==> src/rtl/led_effect_engine_pkg.sv <==
// Shared IO definitions for the LED driver and its effect engine: mode
// encodings, effect-config word field layout and small bit helpers.
package led_effect_engine_pkg;

    localparam logic [1:0] MODE_PASS   = 2'b00;
    localparam logic [1:0] MODE_BLINK  = 2'b01;
    localparam logic [1:0] MODE_SCROLL = 2'b10;
    localparam logic [1:0] MODE_DIM    = 2'b11;

    localparam int unsigned CFG_MODE_LSB = 0;
    localparam int unsigned CFG_MODE_W   = 2;
    localparam int unsigned CFG_RATE_LSB = 2;
    localparam int unsigned CFG_RATE_W   = 4;
    localparam int unsigned CFG_DUTY_LSB = 6;
    localparam int unsigned CFG_DUTY_W   = 4;

    localparam int unsigned LED_W = 16;

    function automatic logic [LED_W-1:0] rotl1(input logic [LED_W-1:0] value);
        return {value[LED_W-2:0], value[LED_W-1]};
    endfunction

endpackage

==> src/rtl/led_effect_engine_tick_gen.sv <==
// Base-tick prescaler followed by a programmable step divider; emits a
// registered one-cycle step pulse every (rate+1) base ticks.
module led_tick_gen #(
    parameter int unsigned TICK_DIV = 100000
) (
    input  logic       i_clk,
    input  logic       i_rst,
    input  logic       i_clear,
    input  logic [3:0] i_rate,
    output logic       o_step
);

    localparam int unsigned PW = (TICK_DIV > 2) ? $clog2(TICK_DIV) : 1;
    localparam logic [PW-1:0] PRESC_MAX = PW'(TICK_DIV - 1);

    logic [PW-1:0] r_presc;
    logic [3:0]    r_cnt;
    logic          r_step;
    logic          w_tick;

    assign w_tick = (r_presc == PRESC_MAX);
    assign o_step = r_step;

    // Prescaler, step counter and step pulse; clear restarts timing and kills a coincident step.
    always_ff @(posedge i_clk or posedge i_rst) begin
        if (i_rst) begin
            r_presc <= {PW{1'b0}};
            r_cnt   <= 4'd0;
            r_step  <= 1'b0;
        end else if (i_clear) begin
            r_presc <= {PW{1'b0}};
            r_cnt   <= 4'd0;
            r_step  <= 1'b0;
        end else begin
            r_presc <= w_tick ? {PW{1'b0}} : (r_presc + PW'(1));
            if (w_tick) begin
                if (r_cnt >= i_rate) begin
                    r_cnt  <= 4'd0;
                    r_step <= 1'b1;
                end else begin
                    r_cnt  <= r_cnt + 4'd1;
                    r_step <= 1'b0;
                end
            end else begin
                r_cnt  <= r_cnt;
                r_step <= 1'b0;
            end
        end
    end

endmodule

==> src/rtl/led_effect_engine.sv <==
// LED effect engine: applies pass/blink/scroll/dim effects to the LED
// driver's output word and drives the board LEDs from a register.
module led_effect_engine
    import led_effect_engine_pkg::*;
#(
    parameter int unsigned TICK_DIV = 100000
) (
    input  logic        ledclk,
    input  logic        ledrst,
    input  logic [15:0] pattern,
    input  logic        cfgcs,
    input  logic        cfgwrite,
    input  logic [15:0] cfgdata,
    output logic [15:0] led_pin,
    output logic        step
);

    logic [1:0]  r_mode;
    logic [3:0]  r_rate;
    logic [3:0]  r_duty;
    logic        r_phase;
    logic [3:0]  r_pwm;
    logic [15:0] r_shadow;
    logic [15:0] r_prev_pattern;
    logic [15:0] r_led_pin;

    logic        w_cfg_wr;
    logic        w_step;
    logic [1:0]  w_mode_nxt;
    logic [3:0]  w_rate_nxt;
    logic [3:0]  w_duty_nxt;
    logic        w_phase_nxt;
    logic [3:0]  w_pwm_nxt;
    logic [15:0] w_shadow_nxt;
    logic [15:0] w_led_nxt;

    assign w_cfg_wr = cfgcs & cfgwrite;
    assign led_pin  = r_led_pin;
    assign step     = w_step;

    led_tick_gen #(
        .TICK_DIV (TICK_DIV)
    ) u_tick_gen (
        .i_clk   (ledclk),
        .i_rst   (ledrst),
        .i_clear (w_cfg_wr),
        .i_rate  (r_rate),
        .o_step  (w_step)
    );

    // Next effect state; a config write wins over stepping and restarts all effect timing.
    always_comb begin
        w_mode_nxt   = r_mode;
        w_rate_nxt   = r_rate;
        w_duty_nxt   = r_duty;
        w_phase_nxt  = r_phase;
        w_pwm_nxt    = r_pwm;
        w_shadow_nxt = r_shadow;
        if (w_cfg_wr) begin
            w_mode_nxt   = cfgdata[CFG_MODE_LSB +: CFG_MODE_W];
            w_rate_nxt   = cfgdata[CFG_RATE_LSB +: CFG_RATE_W];
            w_duty_nxt   = cfgdata[CFG_DUTY_LSB +: CFG_DUTY_W];
            w_phase_nxt  = 1'b0;
            w_pwm_nxt    = 4'd0;
            w_shadow_nxt = pattern;
        end else begin
            w_phase_nxt = r_phase ^ w_step;
            w_pwm_nxt   = r_pwm + 4'd1;
            if ((r_mode == MODE_SCROLL) && (pattern != r_prev_pattern)) begin
                w_shadow_nxt = pattern;
            end else if ((r_mode == MODE_SCROLL) && w_step) begin
                w_shadow_nxt = rotl1(r_shadow);
            end else begin
                w_shadow_nxt = r_shadow;
            end
        end
    end

    // LED word selected from the post-edge effect state so the pins track it with one cycle of latency.
    always_comb begin
        w_led_nxt = 16'h0000;
        case (w_mode_nxt)
            MODE_PASS:   w_led_nxt = pattern;
            MODE_BLINK:  w_led_nxt = w_phase_nxt ? pattern : 16'h0000;
            MODE_SCROLL: w_led_nxt = w_shadow_nxt;
            MODE_DIM:    w_led_nxt = (w_pwm_nxt < w_duty_nxt) ? pattern : 16'h0000;
            default:     w_led_nxt = 16'h0000;
        endcase
    end

    // Effect state and LED output registers.
    always_ff @(posedge ledclk or posedge ledrst) begin
        if (ledrst) begin
            r_mode         <= MODE_PASS;
            r_rate         <= 4'd0;
            r_duty         <= 4'd0;
            r_phase        <= 1'b0;
            r_pwm          <= 4'd0;
            r_shadow       <= 16'h0000;
            r_prev_pattern <= 16'h0000;
            r_led_pin      <= 16'h0000;
        end else begin
            r_mode         <= w_mode_nxt;
            r_rate         <= w_rate_nxt;
            r_duty         <= w_duty_nxt;
            r_phase        <= w_phase_nxt;
            r_pwm          <= w_pwm_nxt;
            r_shadow       <= w_shadow_nxt;
            r_prev_pattern <= pattern;
            r_led_pin      <= w_led_nxt;
        end
    end

endmodule

==> config.mk <==
export PLATFORM = asap7
export DESIGN_NAME = led_effect_engine
export DESIGN_NICKNAME = d
export VERILOG_FILES = /design/src/rtl/led_effect_engine_pkg.sv /design/src/rtl/led_effect_engine_tick_gen.sv /design/src/rtl/led_effect_engine.sv
export SDC_FILE = /design/constraint.sdc
export NUM_CORES = 1
export LEC_CHECK = 0
export BUFFER_PORTS_ARGS = -buffer_cell BUFx2_ASAP7_75t_R
export CORE_UTILIZATION = 62
export CORNER = TC
export DETAILED_ROUTE_END_ITERATION = 10
export PLACE_DENSITY = 0.89
export SLEW_MARGIN = 20
export SYNTH_ARGS = -nofsm -noshare
export SYNTH_HDL_FRONTEND = slang
export SYNTH_SLANG_ARGS = --single-unit
==> constraint.sdc <==
# times in ps, capacitances in fF
create_clock -name ledclk -period 710 [get_ports ledclk]
set_input_delay 71 -clock ledclk [delete_from_list [all_inputs] [get_ports ledclk]]
set_output_delay 71 -clock ledclk [all_outputs]
set_load 1 [all_outputs]
==> impl_metrics.toml, run 1 <==
[drt]
ant_nets = 0
dr.pass1.iters = 4
vias_per_cell = 6.86
routed_wl_um = 1020
wl_m4_um = 93
vias = 4143
initialDrtViolationCount = 130
drc = 0
wl_per_cell_um = 1.69
wl_m2_um = 363
dr_wl_m3_um = 532

[timing]
hold_ws_ps = 5.82
slew_viol_final = 0
rsz0062_at_grt = "no"
tns_ps = 0
setup_violations = 0
final_hold_viol_count = 0
max_freq_mhz = 2710
period_minus_slack_ps = 369
clock_skew_ps = 6.21
worstMarginPinSlew_ps = 225
period_share = 0.519
relSlewSlack = 0.296

[worst_setup_path]
r2r_slack_ps = 341
worst-setup-path-type = "reg2reg"
r2r-end = "u_tick_gen.r_presc[16]"
worstRegToRegCells = 6
start_kind = "flop"
cp.arrival_ps = 416
r2r-start = "u_tick_gen.r_presc[0]"
path_max_fanout = 7
cp-end-kind = "flop"
worst_ep_required_time_ps = 757

[global_route]
grt_overflow_total = 0
track_usage = 0.0869
grt_max_degree = 67
grt_pass1_vias = 3954
grt_pass1_wl_um = 1740

[clock_network]
htree_levels = 3
post_cts_resize_count = 0
clock-sinks = 85
root_buffer = "BUFx2"
cts_buffers = 9
cts_tree = "done"
clk_pin_slew_worst_paths_ps = 38
cts_hold_buf = 0
cts_buffer_depth = 2
postCtsSetupRepairBufs = 0
clock_latency_ps = 65

[hold_path]
hold_path_class = "in2reg"
hold_path_depth = 1
hold_path_end = "r_prev_pattern[1]"
min_from = "pattern[1]"

[final_layout]
fill_cells = 487
nNetsFinal = 563
drive_above_1_share = 0.294
n_antenna_cell = 0
area.growth.synth_to_final_pct = 13.7
mostFrequentLayoutCells = "DFFASRHQNx1 (85), TIEHIx1 (85), BUFx2 (56)"
stdcell_area_um2 = 73.1

[die]
dieWidth_um = 12.2
std_cell_rows = 37
start_util = 0.634
ios = 53
die_area_um2 = 148
fp.coreArea_um2 = 101
die_height_um = 12.2

[yosys]
syn_area_per_cell_um2 = 0.157
synth_cell_type_count = 35
synth-seq-cells = 85
async_reset_ff_frac = 1.00
postSynthCellCount = 410
yosys_warnings = 1
synth-main-ff-cell = "DFFASRHQNx1"
synth_seq_area_share = 0.501
syn_area_um2 = 64.3

[place]
place_congestion = 0.554
io_buffers = 46
dp_hpwl_um = 721
placed_cell_area_um2 = 71.6

[power]
ir_worst_vdd_v = 0.00161
powerDensity_nw_per_um2 = 4350
power.leakage_uw = 0.0465

[run]
maxCapViolCount = 0

[run_status]
status = "finished, final reports clean"
## cells in the mapped netlist (all sizes together) (3+ instances only)
library cell / count / area (um^2)
OR5: 3 / 0.350
BUF: 27 / 2.16
AO32: 3 / 0.350
NOR2: 3 / 0.321
AO21: 24 / 2.10
OA21: 9 / 0.919
XNOR2: 4 / 0.642
DFFASRHQN: 85 / 32.2
OAI21: 8 / 0.933
INV: 31 / 1.37
AND5: 3 / 0.350
AND4: 20 / 2.04
AO221: 18 / 2.62
XOR2: 21 / 3.37
NAND2: 23 / 2.01
OR3: 6 / 0.525
AND2: 45 / 3.99
OR2: 8 / 0.700
AOI21: 18 / 2.10
AND3: 34 / 2.97
OR4: 6 / 0.612
## sequential cells by signal, summed over array words and instances (netlist names)
register and flops:
r_pwm 4, r_prev_pattern 16, led_pin 16, r_shadow 16
u_tick_gen.r_cnt 4, u_tick_gen.o_step 1, r_duty 4, r_mode 2
r_phase 1, r_rate 4, u_tick_gen.r_presc 17
## area by class of cell
type | instances | area [um^2] | share of cell area
Multi-Input combinational cell | 266 | 28.5 | 0.390
Timing Repair Buffer | 49 | 3.62 | 0.0495
Inverter | 31 | 1.39 | 0.0189
Sequential cell | 85 | 32.2 | 0.441
Tap cell | 74 | 2.16 | 0.0295
Tie cell | 85 | 3.72 | 0.0508
Clock buffer | 14 | 1.49 | 0.0203
## critical path, cell delays in order, from the launching register on
cell and delay (ps):
DFFASRHQNx1 83, OR5x1 73, OR4x1 62, OR4x1 51, OR2x2 30, XOR2x2 34
AND2x4 18
## routing by layer
metal | part of all wire | vias to the layer above | global-route usage
M1 | - | 1569 | -
M2 | 0.35 | 2284 | 0.201
M3 | 0.52 | 256 | 0.180
M4 | 0.091 | 34 | 0.0171
M5 | 0.032 | 0 | 0.0299
M6 | 0 | 0 | 0
M7 | 0 | - | 0
## metrics by stage
| step | setup slack [ps] | power, uW | instances | util |
|---|---|---|---|---|
| after floorplan | 371 | 227 | 494 | - |
| after CTS | 343 | 318 | 604 | 0.721 |
| after detailed placement | 293 | 243 | 590 | 0.706 |
| after global routing | 334 | 329 | 604 | 0.721 |
| final | 341 | 318 | 604 | 0.721 |
| after global placement | 298 | 241 | 590 | 0.706 |
## worst max-delay path by stage
stage,start,to
2_1_floorplan,u_tick_gen.r_presc[0],u_tick_gen.r_presc[16]
3_3_place_gp,cfgcs,led_pin[12]
3_5_place_dp,cfgcs,led_pin[13]
4_1_cts,u_tick_gen.r_presc[0],u_tick_gen.r_presc[16]
5_1_grt,u_tick_gen.r_presc[0],u_tick_gen.r_presc[16]
6_report,u_tick_gen.r_presc[0],u_tick_gen.r_presc[16]
## logic make-up (layout without fill, tap and decap cells)
family / Yosys count / after routing / synth area share
other cells: 1 / 85 / 0.000680
simple gates: 155 / 155 / 0.226
compound gates: 86 / 86 / 0.155
xor+xnor: 25 / 25 / 0.0623
flops: 85 / 85 / 0.501
buf+inv: 58 / 94 / 0.0549
## power breakdown
group	internal [uW]	switching [uW]	total (uW)
Sequential	133	14.5	148
Clock	35.2	43.6	78.8
Combinational	47.3	44.4	91.7
No activity file was read; power rests on OpenSTA's default activity.
==> run 2, diff against run 1 <==
--- a/config.mk
+++ b/config.mk
@@ -6,10 +6,10 @@
 export NUM_CORES = 1
 export LEC_CHECK = 0
 export BUFFER_PORTS_ARGS = -buffer_cell BUFx2_ASAP7_75t_R
-export CORE_UTILIZATION = 62
+export CORE_UTILIZATION = 53
 export CORNER = TC
 export DETAILED_ROUTE_END_ITERATION = 10
-export PLACE_DENSITY = 0.89
+export PLACE_DENSITY = 0.82
 export SLEW_MARGIN = 20
 export SYNTH_ARGS = -nofsm -noshare
 export SYNTH_HDL_FRONTEND = slang
==> constraint.sdc (replaced) <==
# times in ps, capacitances in fF
create_clock -name ledclk -period 310 [get_ports ledclk]
set_input_delay 31 -clock ledclk [delete_from_list [all_inputs] [get_ports ledclk]]
set_output_delay 31 -clock ledclk [all_outputs]
set_load 1 [all_outputs]
==> impl_metrics.toml, run 2 (synthesized netlist as in run 1, its figures left out) <==
[clock_network]
clock_latency_ps = 64
cts_tree = "done"
cts_buffers = 9
cts_buffer_depth = 2
root_buffer = "BUFx4"
clock-sinks = 85
htree_levels = 3
clk_pin_slew_worst_paths_ps = 25

[power]
power.leakage_uw = 0.0545
powerDensity_nw_per_um2 = 9900
ir_worst_vdd_v = 0.00604

[final_layout]
n_antenna_cell = 0
final_cells = 679
area.growth.synth_to_final_pct = 23.3
final_common_cell = "BUFx2"
finish.utilization = 0.670
fill_cells = 568
nNetsFinal = 631
drive_above_1_share = 0.376
largest_reg_flops = 17
top_register = "u_tick_gen.r_presc"
mostFrequentLayoutCells = "BUFx2 (88), DFFASRHQNx1 (85), TIEHIx1 (85)"

[drt]
initialDrtViolationCount = 161
drc = 0
dr.pass1.iters = 4
vias = 4542
routed_wl_um = 1120
wl_per_cell_um = 1.64
ant_nets = 0
vias_per_cell = 6.69

[global_route]
track_usage = 0.0847
use_m3 = 0.181
grt_pass1_wl_um = 1860
grt_pass1_vias = 4225
globalRoutem2Util = 0.181
use_m4 = 0.0218
grt.busiest_layer = "M2"
grt_overflow_total = 0
grt_max_degree = 86

[timing]
tns_ps = -6.88
clock_skew_ps = 4.42
hold_ws_ps = 3.23
slew_viol_final = 0
worstMarginPinSlew_ps = 121
relSlewSlack = 0.620
rsz0062_at_grt = "yes"
setup_violations = 9
setup_ws_ps = -1.58
max_freq_mhz = 3210
period_share = 1.01
period_minus_slack_ps = 312
final_hold_viol_count = 0

[place]
io_buffers = 46
place_congestion = 0.526
pre_cts_slack_ps = -11.6
dp_hpwl_um = 746
dp_cells = 620

[worst_setup_path]
worstPathBufferInverterCount = 0
crit_family = "compound AO/OA/AOI/OAI gates"
cp_slowest_cell = "DFFASRHQNx1"
path_max_fanout = 8
cp.arrival_ps = 357
start_kind = "flop"
worst_ep_required_time_ps = 355
cp_cell_sequence = "OA21x2, OR4x1, AND5x1, OA211x2, NOR2x2, AO221x1"
max_stage_delay_ps = 82
cp-end-kind = "flop"
r2r_slack_ps = -2
worst-setup-path-type = "reg2reg"

[die]
fp.coreArea_um2 = 118
dieWidth_um = 13.0
std_cell_rows = 40
start_util = 0.543
die_height_um = 13.0
ios = 53
die_area_um2 = 169

[run]
maxCapViolCount = 0

[run_status]
violations = "setup timing"
status = "complete, but fails checks"

[hold_path]
hold_path_class = "in2reg"
==> run 2: cell types whose count changed in the layout (fill, tap and decap cells not counted) <==
cell,previous run,this run
BUFx10,2,4
INVx4,0,1
BUFx8,2,0
BUFx6f,0,4
BUFx4,0,9
NOR2x2,1,2
INVx3,0,1
BUFx2,56,88
BUFx3,3,24
==> run 2: area by class of cell <==
cell class | count | area, um^2 | share of cell area
sequential | 85 | 32.2 | 0.406
multi-input combinational | 267 | 28.7 | 0.362
timing repair buffer | 116 | 9.23 | 0.116
tie | 85 | 3.72 | 0.0469
tap | 80 | 2.33 | 0.0294
clock buffer | 13 | 1.60 | 0.0202
inverter | 31 | 1.39 | 0.0175
clock inverter | 2 | 0.160 | 0.00202
==> run 2: final timing paths <==
check / depth (start not counted) / from / end
setup / recovery: 6 / r_pwm[1] / led_pin[12]
hold / removal: 4 / cfgdata[9] / r_duty[3]
setup reg to reg: 6 / r_pwm[1] / led_pin[12]
hold reg to reg: 1 / r_duty[0] / r_duty[0]
max in group asynchronous: 5 / ledrst / r_duty[1]
min in group asynchronous: 5 / ledrst / led_pin[6]
==> run 2: where the power goes <==
part           switching [uW]  internal, uW  total [uW]
logic                     114           130         244
registers                29.1           306         335
clock network             107          98.7         205
total                     250           535         785
==> run 2: repair_timing <==
action                                  CTS  global route
resized for setup                         1             0
gates cloned                              1             0
setup buffers                             2             0
hold buffers                             38             3
pin swaps                                 2             2
endpoints found under the hold margin    80             6
endpoints found under the setup margin   16            17
==> run 2: worst min-delay path, cell delays in order <==
cell    delay (ps)
BUFx2           15
INVx1            6
OA21x2          22
INVx1            8
==> run 2: metal layers <==
layer / routed length (um) / part of all wire
M4: 92 / 0.083
M2: 390 / 0.35
M7: 0 / 0
M3: 590 / 0.53
M6: 0 / 0
M5: 42 / 0.038
==> run 2: stage by stage <==
stage	power, uW	instance area, um^2
floorplan	519	68.0
global placement	567	74.3
detailed placement	573	74.3
CTS	786	79.1
global route	811	79.3
finish	785	79.3
